--- src/rtl/fp_pkg.sv ---
// Shared floating-point definitions: operand classes, divider states, flag
// bit positions and width-generic helpers for bias and canonical NaN.
package fp_pkg;

  typedef enum logic [1:0] {
    CLS_ZERO,
    CLS_NORM,
    CLS_INF,
    CLS_NAN
  } fp_class_e;

  typedef enum logic [2:0] {
    ST_IDLE,
    ST_PREP,
    ST_DIV,
    ST_NORM,
    ST_DONE
  } div_state_e;

  localparam int FLAG_INV = 3;
  localparam int FLAG_DZ  = 2;
  localparam int FLAG_OVF = 1;
  localparam int FLAG_UNF = 0;

  localparam int FP_MAX_W = 128;

  function automatic int unsigned fp_bias(input int unsigned exp_w);
    return (32'd1 << (exp_w - 1)) - 32'd1;
  endfunction

  // Quiet NaN: sign 0, exponent all-ones, only the fraction MSB set.
  function automatic logic [FP_MAX_W-1:0] fp_canon_nan(input int unsigned exp_w,
                                                       input int unsigned man_w);
    logic [FP_MAX_W-1:0] one;
    one = FP_MAX_W'(1);
    return (((one << exp_w) - one) << man_w) | (one << (man_w - 1));
  endfunction

endpackage

--- src/rtl/fp_classify.sv ---
// Combinational operand class decode; subnormals are treated as zero.
module fp_classify
  import fp_pkg::*;
#(
  parameter int EXP_W = 8,
  parameter int MAN_W = 23
) (
  input  logic [EXP_W-1:0] exp,
  input  logic [MAN_W-1:0] frac,
  output fp_class_e        cls
);

  always_comb begin
    if (exp == '0)
      cls = CLS_ZERO;
    else if (exp == '1)
      cls = (frac == '0) ? CLS_INF : CLS_NAN;
    else
      cls = CLS_NORM;
  end

endmodule

--- src/rtl/fp_div_seq.sv ---
// Multi-cycle floating-point divider: restoring mantissa division, one
// quotient bit per cycle, round-to-nearest-even, flush-to-zero on underflow.
module fp_div_seq
  import fp_pkg::*;
#(
  parameter int EXP_W = 8,
  parameter int MAN_W = 23
) (
  input  logic                   clk,
  input  logic                   rst,
  input  logic                   start,
  input  logic [EXP_W+MAN_W:0]   in_a,
  input  logic [EXP_W+MAN_W:0]   in_b,
  output logic                   ready,
  output logic                   done,
  output logic [EXP_W+MAN_W:0]   out,
  output logic [3:0]             flags
);

  localparam int W  = 1 + EXP_W + MAN_W;
  localparam int QW = MAN_W + 3;
  localparam int CW = $clog2(MAN_W + 4);
  localparam int EW = EXP_W + 2;

  localparam logic signed [EW-1:0] BIAS_E  = EW'(fp_bias(EXP_W));
  localparam logic signed [EW-1:0] EMAX    = EW'((1 << EXP_W) - 1);
  localparam logic signed [EW-1:0] EZERO   = '0;
  localparam logic        [W-1:0]  NAN_VAL = W'(fp_canon_nan(EXP_W, MAN_W));
  localparam logic        [CW-1:0] LAST_IT = CW'(QW - 1);

  div_state_e state, state_n;

  logic [W-1:0]          a_r, b_r;
  fp_class_e             cls_a, cls_b;
  logic                  sgn;
  logic [MAN_W:0]        mb;
  logic [MAN_W+1:0]      rem, rem_sub;
  logic                  ge;
  logic [QW-1:0]         q;
  logic signed [EW-1:0]  e;
  logic [CW-1:0]         cnt;

  logic                  special;
  logic [W-1:0]          sp_res, nm_res;
  logic [3:0]            sp_flags, nm_flags;

  fp_classify #(.EXP_W(EXP_W), .MAN_W(MAN_W)) u_cls_a (
    .exp  (a_r[W-2:MAN_W]),
    .frac (a_r[MAN_W-1:0]),
    .cls  (cls_a)
  );

  fp_classify #(.EXP_W(EXP_W), .MAN_W(MAN_W)) u_cls_b (
    .exp  (b_r[W-2:MAN_W]),
    .frac (b_r[MAN_W-1:0]),
    .cls  (cls_b)
  );

  assign sgn   = a_r[W-1] ^ b_r[W-1];
  assign mb    = {1'b1, b_r[MAN_W-1:0]};
  assign ready = (state == ST_IDLE);
  assign done  = (state == ST_DONE);

  // inf/0 falls through to the inf/finite row, so it raises no flag.
  always_comb begin
    special  = 1'b1;
    sp_res   = '0;
    sp_flags = '0;
    if (cls_a == CLS_NAN || cls_b == CLS_NAN ||
        (cls_a == CLS_ZERO && cls_b == CLS_ZERO) ||
        (cls_a == CLS_INF  && cls_b == CLS_INF)) begin
      sp_res             = NAN_VAL;
      sp_flags[FLAG_INV] = 1'b1;
    end else if (cls_b == CLS_ZERO && cls_a != CLS_INF) begin
      sp_res            = {sgn, {EXP_W{1'b1}}, {MAN_W{1'b0}}};
      sp_flags[FLAG_DZ] = 1'b1;
    end else if (cls_a == CLS_INF) begin
      sp_res = {sgn, {EXP_W{1'b1}}, {MAN_W{1'b0}}};
    end else if (cls_a == CLS_ZERO || cls_b == CLS_INF) begin
      sp_res = {sgn, {(W-1){1'b0}}};
    end else begin
      special = 1'b0;
    end
  end

  always_comb begin
    ge      = (rem >= {1'b0, mb});
    rem_sub = ge ? (rem - {1'b0, mb}) : rem;
  end

  // Normalise, round and range-check the finished quotient in one cycle.
  logic                 norm, g_bit, r_bit, s_bit, rup, carry;
  logic [MAN_W:0]       mant;
  logic [MAN_W+1:0]     sum;
  logic signed [EW-1:0] dec, inc, e_n;

  always_comb begin
    norm  = q[QW-1];
    mant  = norm ? q[QW-1:2] : q[QW-2:1];
    g_bit = norm ? q[1] : q[0];
    r_bit = norm ? q[0] : 1'b0;
    s_bit = |rem;
    rup   = g_bit & (r_bit | s_bit | mant[0]);
    sum   = {1'b0, mant} + {{(MAN_W+1){1'b0}}, rup};
    carry = sum[MAN_W+1];
    dec   = {{(EW-1){1'b0}}, ~norm};
    inc   = {{(EW-1){1'b0}}, carry};
    e_n   = e - dec + inc;
    nm_flags = '0;
    if (e_n >= EMAX) begin
      nm_res             = {sgn, {EXP_W{1'b1}}, {MAN_W{1'b0}}};
      nm_flags[FLAG_OVF] = 1'b1;
    end else if (e_n <= EZERO) begin
      nm_res             = {sgn, {(W-1){1'b0}}};
      nm_flags[FLAG_UNF] = 1'b1;
    end else begin
      nm_res = {sgn, e_n[EXP_W-1:0], carry ? {MAN_W{1'b0}} : sum[MAN_W-1:0]};
    end
  end

  always_ff @(posedge clk or posedge rst) begin
    if (rst) state <= ST_IDLE;
    else     state <= state_n;
  end

  always_comb begin
    state_n = state;
    case (state)
      ST_IDLE: if (start) state_n = ST_PREP;
      ST_PREP: state_n = special ? ST_DONE : ST_DIV;
      ST_DIV:  if (cnt == LAST_IT) state_n = ST_NORM;
      ST_NORM: state_n = ST_DONE;
      ST_DONE: state_n = ST_IDLE;
      default: state_n = ST_IDLE;
    endcase
  end

  always_ff @(posedge clk or posedge rst) begin
    if (rst) begin
      a_r   <= '0;
      b_r   <= '0;
      rem   <= '0;
      q     <= '0;
      e     <= '0;
      cnt   <= '0;
      out   <= '0;
      flags <= '0;
    end else begin
      case (state)
        ST_IDLE: if (start) begin
          a_r <= in_a;
          b_r <= in_b;
        end
        ST_PREP: begin
          rem <= {1'b0, 1'b1, a_r[MAN_W-1:0]};
          q   <= '0;
          cnt <= '0;
          e   <= $signed({2'b00, a_r[W-2:MAN_W]}) - $signed({2'b00, b_r[W-2:MAN_W]}) + BIAS_E;
          if (special) begin
            out   <= sp_res;
            flags <= sp_flags;
          end
        end
        ST_DIV: begin
          rem <= {rem_sub[MAN_W:0], 1'b0};
          q   <= {q[QW-2:0], ge};
          cnt <= cnt + CW'(1);
        end
        ST_NORM: begin
          out   <= nm_res;
          flags <= nm_flags;
        end
        default: ;
      endcase
    end
  end

endmodule

--- config.mk ---
export PLATFORM = ihp-sg13g2
export DESIGN_NAME = fp_div_seq
export DESIGN_NICKNAME = d
export VERILOG_FILES = /design/src/rtl/fp_pkg.sv /design/src/rtl/fp_classify.sv /design/src/rtl/fp_div_seq.sv
export SDC_FILE = /design/constraint.sdc
export NUM_CORES = 1
export LEC_CHECK = 0
export ABC_AREA = 1
export ABC_CLOCK_PERIOD_IN_PS = 5330
export BUFFER_PORTS_ARGS = -buffer_cell sg13g2_buf_2
export CORE_UTILIZATION = 60
export DETAILED_ROUTE_END_ITERATION = 8
export PLACE_DENSITY = 0.87
export REMOVE_ABC_BUFFERS = 1
export SETUP_SLACK_MARGIN = 0.1
export SLEW_MARGIN = 20
export SYNTH_ARGS = -nofsm -noshare
export SYNTH_HDL_FRONTEND = slang
export SYNTH_SLANG_ARGS = --single-unit
--- constraint.sdc ---
create_clock -name clk -period 5.33 [get_ports clk]
set_input_delay 1.599 -clock clk [delete_from_list [all_inputs] [get_ports clk]]
set_output_delay 1.599 -clock clk [all_outputs]
set_load 0.01 [all_outputs]
==> summary.txt, run 1 <==
RUN STATUS
----------------------------------------------------------------------------
Outcome ....................................................... finished, violations left
Violations in the final reports ............................... max-fanout violations

FINAL LAYOUT
----------------------------------------------------------------------------
Fillers .......................................................         1395
Most common cell after layout, fill and taps aside ............      nand2_1
Top library cells by usage in the layout, fill and taps aside . nand2_1 (239), inv_1 (182), dfrbpq_1 (169)
Layout area overhead ..........................................        14.7%
Post-route cell area ..........................................   0.0207 mm²
Fraction of layout instances using a drive strength above 1 ...        12.5%
Post-Route Utilization ........................................        70.3%
Count of inserted antenna diode cells .........................            0
# nets final ..................................................         1580

DIE
----------------------------------------------------------------------------
Count of inserted tapcells ....................................            0
Core Box Area .................................................   0.0294 mm²
I/O pins ......................................................          105
Horizontal die dimension ......................................       208 µm
Initial Utilization ...........................................        61.3%
Site Rows .....................................................           45
DIE HEIGHT ....................................................       208 µm
Area of the die ...............................................   0.0434 mm²

WORST SETUP PATH
----------------------------------------------------------------------------
Path type of the worst setup path ............................. flip-flop to flip-flop
Delay contributed by the slowest stage of the critical path ...       280 ps
Critical path's slowest cell ..................................      nand4_1
Capturing element type of the critical path ...................    flip-flop
Largest fanout on the critical path ...........................            8
CP top delay family ........................................... simple AND/OR/NAND/NOR gates
Signal arrival time at the worst endpoint .....................      4120 ps
CP bufs+invs ..................................................            7
Data required time of the critical path .......................      5580 ps
CP startpoint kind ............................................    flip-flop

STA
----------------------------------------------------------------------------
Relative slew slack ...........................................        86.6%
Unrepaired setup endpoints after global routing ...............           no
Fmax achieved .................................................      259 MHz
Final setup violating endpoints ...............................            0
Pins over their fanout limit ..................................            1
Worst slew pin tran ...........................................       335 ps
Number of hold violations in the final report .................            0
Final critical path time including I/O delays and setup .......      3870 ps
Largest clock skew in the final design ........................      9.00 ps
Final worst path period share .................................        72.5%
Sum of negative setup slack ...................................         0 ps
Final number of max-transition violations .....................            0

CLOCK TREE
----------------------------------------------------------------------------
Clock insertion delay at the later pin of the skew report .....       370 ps
Number of hold-repair buffers added at the cts stage ..........            0
Number of gates resized after cts .............................            0
Root buf cell .................................................        buf_8
Maximum buffer depth of the clock tree ........................            3
Number of clock buffers inserted by TritonCTS .................           49
Clock tree from TritonCTS .....................................         done
Number of sinks driven by the clock tree ......................          169
Count of H-tree levels built during CTS .......................            5
Clock transition at the registers of the reported paths .......        30 ps
Setup repair bufs after CTS ...................................            0

SYNTH
----------------------------------------------------------------------------
Unique cell type count in the Yosys netlist ...................           32
Top cell type's share of synthesized area .....................        46.0%
Leading cell types by total area after synthesis .............. dfrbpq_1 (46%), nand2_1 (9.6%), a21oi_1 (6.3%)
Yosys reg bits ................................................          169
Sequential element share of the synthesized area ..............        46.0%
Synthesized area per cell .....................................     13.7 µm²
Cell type with the highest aggregate area in the netlist ......     dfrbpq_1
Total standard cell area after synthesis ......................   0.0180 mm²
Post-synthesis instance total .................................         1318
Yosys Warn Count ..............................................            1

RUN
----------------------------------------------------------------------------
Max-Cap Viols .................................................            0

DETAILED ROUTING
----------------------------------------------------------------------------
Remaining antenna violation count after routing ...............            0
Iteration-0 DRC count of the detailed router ..................          518
Average vias per placed instance ..............................         5.96
Total iterations of the first detailed-routing run ............            5
Wire length per cell after detailed routing ...................      22.3 µm
Via count .....................................................         9062
Detailed-route wire length ....................................      33.8 mm
DRC violation count after routing .............................            0

GRT
----------------------------------------------------------------------------
Largest net degree at the start of global routing .............           17
Antenna violations before repair ..............................            0
Global router's overall resource usage ........................        10.6%
Vias in the first global route ................................         9109
Wire length of the first global-routing pass ..................      55.2 mm
Grt total ovfl ................................................            0

PLACEMENT
----------------------------------------------------------------------------
Buffers on Ports ..............................................          104
Post-Place Cell Area ..........................................   0.0191 mm²
Sum of net half-perimeters after detailed placement ...........      26.3 mm
Placer's final routability congestion estimate ................        0.513

PWR
----------------------------------------------------------------------------
Ratio of total power to cell area .............................   291 mW/mm²
Leakage component of the power ................................       674 nW
Peak supply drop ..............................................    0.00521 V
Total chip power ..............................................    0.00601 W

MIN PATH
----------------------------------------------------------------------------
Type of the most critical hold path ........................... flip-flop to flip-flop

## through the flow
stage               std cells  worst slack (ps)  hold slack, ps
finish                   1520              1460             289
global route             1520              1100             306
global placement         1462              1870             280
detailed placement       1462              1560             282
floorplan                1264               650             268
CTS                      1520              1530             291
## cells in the mapped netlist, drive strengths merged
cell,count
nand4,19
dfrbpq,169
o21ai,113
nor2,161
mux2,12
inv,175
or2,1
nand2b,28
xor2,17
a221oi,3
nor2b,30
nor4,15
nor3,19
a22oi,10
nand3b,8
buf,54
a21oi,127
and2,6
nand3,58
xnor2,32
and3,4
nand2,257
## per-layer routing
metal   up-vias  GRT usage, %  wire length (µm)  part of all wire, %
Metal2     4049          26.3             17300                   51
Metal1     4779             -                 -                    -
Metal5        -             0                 5                0.015
Metal3      232          16.9             15300                   45
Metal4        2         0.266              1280                  3.8
## area by class of cell
class | instances | area (µm²) | area share (%)
Clock buffer | 49 | 1500 | 7.28
Clock inverter | 9 | 49.0 | 0.237
Timing Repair Buffer | 198 | 1630 | 7.87
Sequential cell | 169 | 8280 | 40.1
Inverter | 175 | 963 | 4.66
Multi-Input combinational cell | 920 | 8250 | 39.9
## power by group
group	switching (W)	internal (W)
clock	0.000420	0.000895
combinational	0.00134	0.000825
sequential	0.000227	0.00231
total	0.00198	0.00403
## flip-flops by register name, indices dropped and copies added (netlist names)
register  flops
a_r          32
b_r          32
cnt           5
e            10
flags         4
out          32
q            26
rem          25
state         3
## worst register-to-register path, delay by kind of cell (launching register included)
| kind | cells | stage delay, ps |
|---|---|---|
| xor+xnor | 1 | 160 |
| simple gates | 20 | 2490 |
| flops | 1 | 210 |
| buf+inv | 7 | 860 |
| compound gates | 1 | 50 |
## cell families (layout without fill, tap and decap cells)
| logic type | Yosys count | count (layout) | share of synthesized area [%] |
|---|---|---|---|
| multiplexers | 12 | 12 | 1.21 |
| AO/OA/AOI/OAI | 253 | 253 | 13.0 |
| buffers and inverters | 229 | 431 | 8.25 |
| flip-flops | 169 | 169 | 46.0 |
| AND/OR/NAND/NOR | 606 | 606 | 27.7 |
| XOR/XNOR | 49 | 49 | 3.95 |
## path summary, 6_finish.rpt
kind / depth (start not counted) / endpoint / slack [ps] / from
setup / recovery: 29 / out[5] / 1460 / q[25]
hold / removal: 2 / out[12] / 290 / out[12]
setup reg to reg: 29 / out[5] / 1460 / q[25]
hold reg to reg: 2 / out[12] / 290 / out[12]
max in group asynchronous: 6 / a_r[16] / 2710 / rst
min in group asynchronous: 2 / a_r[1] / 1580 / rst
Note: power is estimated with default switching activity, not from simulation.
==> run 2, diff against run 1 <==
--- a/config.mk
+++ b/config.mk
@@ -6,7 +6,7 @@
 export NUM_CORES = 1
 export LEC_CHECK = 0
 export ABC_AREA = 1
-export ABC_CLOCK_PERIOD_IN_PS = 5330
+export ABC_CLOCK_PERIOD_IN_PS = 3800
 export BUFFER_PORTS_ARGS = -buffer_cell sg13g2_buf_2
 export CORE_UTILIZATION = 60
 export DETAILED_ROUTE_END_ITERATION = 8
==> constraint.sdc (replaced) <==
create_clock -name clk -period 3.8 [get_ports clk]
set_input_delay 1.14 -clock clk [delete_from_list [all_inputs] [get_ports clk]]
set_output_delay 1.14 -clock clk [all_outputs]
set_load 0.01 [all_outputs]
==> summary.txt, run 2 (synthesis gave the netlist of run 1 again) <==
WORST SETUP PATH
------------------------------------------------------------------------------
Delay contributed by the slowest stage of the critical path .....       230 ps
Data required time of the critical path .........................      4040 ps
Worst setup startpoint ..........................................        q[25]
Top cell by count, worst path ...................................      nand2_2
Critical path destination .......................................      out[26]
Largest fanout on the critical path .............................            8
Signal arrival time at the worst endpoint .......................      3700 ps
R2R Path End ....................................................      out[26]
Worst R2R Path Depth ............................................           31
Worst setup slack for register-to-register paths ................       340 ps
Capturing element type of the critical path .....................    flip-flop
Path type of the worst setup path ............................... flip-flop to flip-flop
Startpoint of the worst register-to-register path ...............        q[25]
CP startpoint kind ..............................................    flip-flop
Critical path's slowest cell ....................................     dfrbpq_2

RUN STATUS
------------------------------------------------------------------------------
Outcome ......................................................... finished, violations left
Violations in the final reports ................................. max-fanout violations

PLACEMENT
------------------------------------------------------------------------------
Placer's final routability congestion estimate ..................        0.518
Buffers on Ports ................................................          104
Post-Place Cell Area ............................................   0.0191 mm²
Sum of net half-perimeters after detailed placement .............      26.2 mm
Placed Cells ....................................................         1464

GRT
------------------------------------------------------------------------------
Largest net degree at the start of global routing ...............           17
Grt total ovfl ..................................................            0
Vias in the first global route ..................................         9015
Antenna violations before repair ................................            0
Global router's overall resource usage ..........................        10.6%
Wire length of the first global-routing pass ....................      54.8 mm

MIN PATH
------------------------------------------------------------------------------
Type of the most critical hold path ............................. flip-flop to flip-flop

CLOCK TREE
------------------------------------------------------------------------------
Clock insertion delay at the later pin of the skew report .......       380 ps
Clock transition at the registers of the reported paths .........        30 ps
Number of clock buffers inserted by TritonCTS ...................           49
Maximum buffer depth of the clock tree ..........................            3
Root buf cell ...................................................        buf_8
Number of sinks driven by the clock tree ........................          169
Clock tree from TritonCTS .......................................         done
Count of H-tree levels built during CTS .........................            5

STA
------------------------------------------------------------------------------
Final number of max-transition violations .......................            0
Final worst path period share ...................................        91.1%
Sum of negative setup slack .....................................         0 ps
Final setup violating endpoints .................................            0
Largest clock skew in the final design ..........................      9.68 ps
Number of hold violations in the final report ...................            0
Relative slew slack .............................................        87.4%
Unrepaired setup endpoints after global routing .................           no
Fmax achieved ...................................................      289 MHz
Worst-case hold slack ...........................................       286 ps
Worst slew pin tran .............................................       317 ps
Pins over their fanout limit ....................................            1
Final critical path time including I/O delays and setup .........      3460 ps

DETAILED ROUTING
------------------------------------------------------------------------------
Wire length per cell after detailed routing .....................      22.0 µm
Total iterations of the first detailed-routing run ..............            5
DRC violation count after routing ...............................            0
Wire length on Metal2 ...........................................      16.9 mm
Iteration-0 DRC count of the detailed router ....................          550
Via count .......................................................         9132
Average vias per placed instance ................................         5.98
Routed Metal4 length ............................................      1.57 mm
Detailed-route wire length ......................................      33.6 mm
Remaining antenna violation count after routing .................            0
WL Metal3 .......................................................      15.1 mm

DIE
------------------------------------------------------------------------------
Area of the die .................................................   0.0434 mm²
Initial Utilization .............................................        61.3%
Site Rows .......................................................           45
I/O pins ........................................................          105
Count of inserted tapcells ......................................            0
Core Box Area ...................................................   0.0294 mm²
DIE HEIGHT ......................................................       208 µm
Horizontal die dimension ........................................       208 µm

PWR
------------------------------------------------------------------------------
Peak supply drop ................................................    0.00853 V
Ratio of total power to cell area ...............................   408 mW/mm²
Leakage component of the power ..................................       674 nW

FINAL LAYOUT
------------------------------------------------------------------------------
Post-route cell area ............................................   0.0208 mm²
Count of inserted antenna diode cells ...........................            0
Most common cell after layout, fill and taps aside ..............      nand2_1
Number of standard cells in the layout, taps in and fillers out .         1528
Top library cells by usage in the layout, fill and taps aside ... nand2_1 (238), inv_1 (182), dfrbpq_1 (168)
Largest registers ranked by flip-flop count ..................... a_r: 32 flops, b_r: 32 flops, out: 32 flops
# nets final ....................................................         1588
Layout area overhead ............................................        15.3%
Fraction of layout instances using a drive strength above 1 .....        13.3%

RUN
------------------------------------------------------------------------------
Max-Cap Viols ...................................................            0

-- run 2: power by group --
group | internal [W] | switching, W | total, W
clock | 0.00126 | 0.000580 | 0.00184
sequential | 0.00324 | 0.000318 | 0.00356
combinational | 0.00119 | 0.00189 | 0.00308
-- run 2: metrics by stage --
step | worst slack [ps] | util (%) | total power [W]
2_1_floorplan | -421 | - | 0.00577
3_5_place_dp | 181 | 65.1 | 0.00656
5_1_grt | 79.1 | 70.6 | 0.00900
3_3_place_gp | 369 | 65.1 | 0.00644
6_report | 339 | 70.6 | 0.00847
4_1_cts | 133 | 70.4 | 0.00842
-- run 2: what timing repair did --
action | CTS | global route
endpoints found under the setup margin | 0 | 48
setup buffers | 0 | 6
hold endpoints to repair | 0 | 0
hold buffers | 0 | 0
gates resized for setup | 0 | 11
-- run 2: worst max-delay path, delay by kind of cell, from the launching register on --
family          cells  cell delay, ps
simple gates       25            2330
buf+inv             5             640
flops               1             230
compound gates      1             150
-- run 2: how the worst min path moves through the flow --
| stage | depth (start not counted) | startpoint | endpoint |
|---|---|---|---|
| after floorplan | 2 | q[24] | q[24] |
| after global placement | 2 | flags[3] | flags[3] |
| after detailed placement | 2 | flags[3] | flags[3] |
| after CTS | 2 | flags[3] | flags[3] |
| after global routing | 2 | flags[3] | flags[3] |
| final | 2 | flags[3] | flags[3] |
-- run 2: routing by layer --
metal / vias up / part of all wire [%] / global-route usage [%]
Metal1: 4792 / - / -
Metal3: 258 / 45 / 16.8
Metal2: 4078 / 50 / 25.7
Metal5: - / 0.074 / 0
Metal4: 4 / 4.7 / 0.594
-- run 2: layout make-up --
class                      instances  area [µm²]
fill                            1386        8630
sequential                       169        8280
multi-input combinational        920        8250
timing repair buffer             206        1710
clock buffer                      49        1500
inverter                         175         963
clock inverter                     9        49.0
==> run 3, diff against run 2 <==
--- a/config.mk
+++ b/config.mk
@@ -5,15 +5,15 @@
 export SDC_FILE = /design/constraint.sdc
 export NUM_CORES = 1
 export LEC_CHECK = 0
-export ABC_AREA = 1
 export ABC_CLOCK_PERIOD_IN_PS = 3800
 export BUFFER_PORTS_ARGS = -buffer_cell sg13g2_buf_2
 export CORE_UTILIZATION = 60
 export DETAILED_ROUTE_END_ITERATION = 8
-export PLACE_DENSITY = 0.87
+export PLACE_DENSITY = 0.86
 export REMOVE_ABC_BUFFERS = 1
 export SETUP_SLACK_MARGIN = 0.1
 export SLEW_MARGIN = 20
 export SYNTH_ARGS = -nofsm -noshare
 export SYNTH_HDL_FRONTEND = slang
+export SYNTH_HIERARCHICAL = 1
 export SYNTH_SLANG_ARGS = --single-unit
==> summary.txt, run 3 <==
SYNTH
------------------------------------------------------------------------------
Yosys Warn Count ................................................            5
Post-synthesis instance total ...................................         1164
Top cell type's share of synthesized area .......................        44.4%
Commonest cells in the synthesized netlist ...................... dfrbpq_1 (169), o21ai_1 (112), nand2_1 (106)
Leading cell type by number of instances after synthesis ........     dfrbpq_1
Most common flop cell mapped by yosys ...........................     dfrbpq_1
Sequential element share of the synthesized area ................        44.4%
Unique cell type count in the Yosys netlist .....................           35
Yosys reg bits ..................................................          169
Cell type with the highest aggregate area in the netlist ........     dfrbpq_1
Total standard cell area after synthesis ........................   0.0187 mm²
Synthesized area per cell .......................................     16.0 µm²
Leading cell types by total area after synthesis ................ dfrbpq_1 (44%), mux2_1 (9.7%), o21ai_1 (5.4%)

WORST SETUP PATH
------------------------------------------------------------------------------
Data required time of the critical path .........................      4030 ps
Startpoint of the worst register-to-register path ...............        q[25]
Signal arrival time at the worst endpoint .......................      3200 ps
Worst R2R Path Depth ............................................           12
Largest fanout on the critical path .............................            8
Capturing element type of the critical path .....................    flip-flop
R2R Path End ....................................................       out[0]
Worst setup slack for register-to-register paths ................       830 ps
Path type of the worst setup path ............................... flip-flop to flip-flop
CP startpoint kind ..............................................    flip-flop

GRT
------------------------------------------------------------------------------
Wire length of the first global-routing pass ....................      56.8 mm
Antenna violations before repair ................................            0
Largest net degree at the start of global routing ...............           17
Vias in the first global route ..................................         8643
Grt total ovfl ..................................................            0
Global router's overall resource usage ..........................        10.7%

PLACEMENT
------------------------------------------------------------------------------
Post-place setup slack ..........................................       998 ps
Placed Cells ....................................................         1258
Sum of net half-perimeters after detailed placement .............      27.0 mm
Placer's final routability congestion estimate ..................        0.526
Buffers on Ports ................................................          104

DETAILED ROUTING
------------------------------------------------------------------------------
Total iterations of the first detailed-routing run ..............            5
Detailed-route wire length ......................................      35.6 mm
DRC violation count after routing ...............................            0
Iteration-0 DRC count of the detailed router ....................          629
Average vias per placed instance ................................         6.63
Via count .......................................................         8730
Wire length per cell after detailed routing .....................      27.1 µm
Remaining antenna violation count after routing .................            0

STA
------------------------------------------------------------------------------
Relative slew slack .............................................        82.3%
Worst slew pin tran .............................................       443 ps
Pins over their fanout limit ....................................            1
Sum of negative setup slack .....................................         0 ps
Final setup violating endpoints .................................            0
Number of hold violations in the final report ...................            0
Final worst path period share ...................................        78.1%
Unrepaired setup endpoints after global routing .................           no
Smallest setup slack after layout ...............................       832 ps
Largest clock skew in the final design ..........................      15.2 ps
Final critical path time including I/O delays and setup .........      2970 ps
Fmax achieved ...................................................      337 MHz
Final number of max-transition violations .......................            0

CLOCK TREE
------------------------------------------------------------------------------
Maximum buffer depth of the clock tree ..........................            3
Count of H-tree levels built during CTS .........................            5
Number of hold-repair buffers added at the cts stage ............            0
Clock tree from TritonCTS .......................................         done
Number of sinks driven by the clock tree ........................          169
Number of clock buffers inserted by TritonCTS ...................           49
Clock transition at the registers of the reported paths .........        30 ps
Clock insertion delay at the later pin of the skew report .......       380 ps
Number of gates resized after cts ...............................            0
Setup repair bufs after CTS .....................................            0
Root buf cell ...................................................        buf_8

PWR
------------------------------------------------------------------------------
Leakage component of the power ..................................       750 nW
Ratio of total power to cell area ...............................   429 mW/mm²
Peak supply drop ................................................    0.00510 V

MIN PATH
------------------------------------------------------------------------------
Hold Crit Depth .................................................            2
Type of the most critical hold path ............................. flip-flop to flip-flop
Start point of the worst min-delay path .........................      out[16]
Worst-case hold path end point ..................................      out[16]

FINAL LAYOUT
------------------------------------------------------------------------------
# nets final ....................................................         1376
Number of standard cells in the layout, taps in and fillers out .         1316
Count of inserted antenna diode cells ...........................            0
Post-Route Utilization ..........................................        68.3%
Layout area overhead ............................................        11.8%
Multi-input gate area ...........................................  0.00904 mm²
Largest registers ranked by flip-flop count ..................... a_r: 32 flops, b_r: 32 flops, out: 32 flops
Fillers .........................................................         1409
Sequential cell area ............................................  0.00828 mm²
Fraction of layout instances using a drive strength above 1 .....        12.7%
Most common cell after layout, fill and taps aside ..............     dfrbpq_1
Top library cells by usage in the layout, fill and taps aside ... dfrbpq_1 (169), o21ai_1 (112), nand2_1 (106)

DIE
------------------------------------------------------------------------------
Count of inserted tapcells ......................................            0
DIE HEIGHT ......................................................       211 µm
Core Box Area ...................................................   0.0305 mm²
Horizontal die dimension ........................................       211 µm
Initial Utilization .............................................        61.1%
I/O pins ........................................................          105
Site Rows .......................................................           46
Area of the die .................................................   0.0447 mm²

RUN STATUS
------------------------------------------------------------------------------
Violations in the final reports ................................. max-fanout violations
Outcome ......................................................... finished, violations left

RUN
------------------------------------------------------------------------------
Max-Cap Viols ...................................................            0

run 3: cell families (layout without fill, tap and decap cells):
| logic type | after synthesis | count (layout) | synth area share, % |
|---|---|---|---|
| buffers and inverters | 172 | 324 | 7.18 |
| and+or+nand+nor | 380 | 380 | 18.3 |
| xor gates and xnor gates | 74 | 74 | 5.76 |
| DFF | 169 | 169 | 44.4 |
| muxes | 101 | 101 | 9.83 |
| AOI/OAI and AO/OA | 268 | 268 | 14.5 |
run 3: worst max-delay path by stage:
stage                      from      to  slack (ps)
after global routing      q[25]  out[0]         590
after detailed placement  q[25]  out[0]        1000
final                     q[25]  out[0]         830
after floorplan             rst  a_r[0]        -420
after CTS                 q[25]  out[0]         860
after global placement    q[25]  out[7]        1110
run 3: final cells by class:
type | instances | share of cell area (%)
flip-flops and latches | 169 | 39.7
inverters | 70 | 1.83
clock inverters | 9 | 0.235
clock buffers | 49 | 7.21
repair buffers | 196 | 7.73
multi-input cells | 823 | 43.3
run 3: worst max-delay path, cell delays in order (launching register included):
cell and delay (ps):
dfrbpq_1 230, buf_1 200, mux2_2 180, and4_1 240, nand4_1 330, or3_1 240
a21oi_1 90, a22oi_1 100, xor2_1 170, nor2b_2 240, nand4_1 440, buf_1 240
o21ai_1 120
run 3: where the power goes:
part	switching, W	total, W	internal [W]
combinational	0.00169	0.00316	0.00147
clock	0.000594	0.00185	0.00126
sequential	0.000567	0.00394	0.00337
run 3: per-stage QoR:
stage                     instance area, µm²  power [W]  hold slack, ps
after floorplan                        17700    0.00624             262
after global placement                 19300    0.00692             272
after detailed placement               19300    0.00703             276
after CTS                              20900    0.00892             283
after global routing                   20900    0.00944             294
final                                  20900    0.00895             277
run 3: per-layer routing:
layer   global-route usage [%]  routed length, µm  vias up
Metal1                       -                  -     4467
Metal2                    27.0              18500     3963
Metal3                    16.3              15300      300
Metal4                   0.624               1800        0
Metal5                       0                  0        -
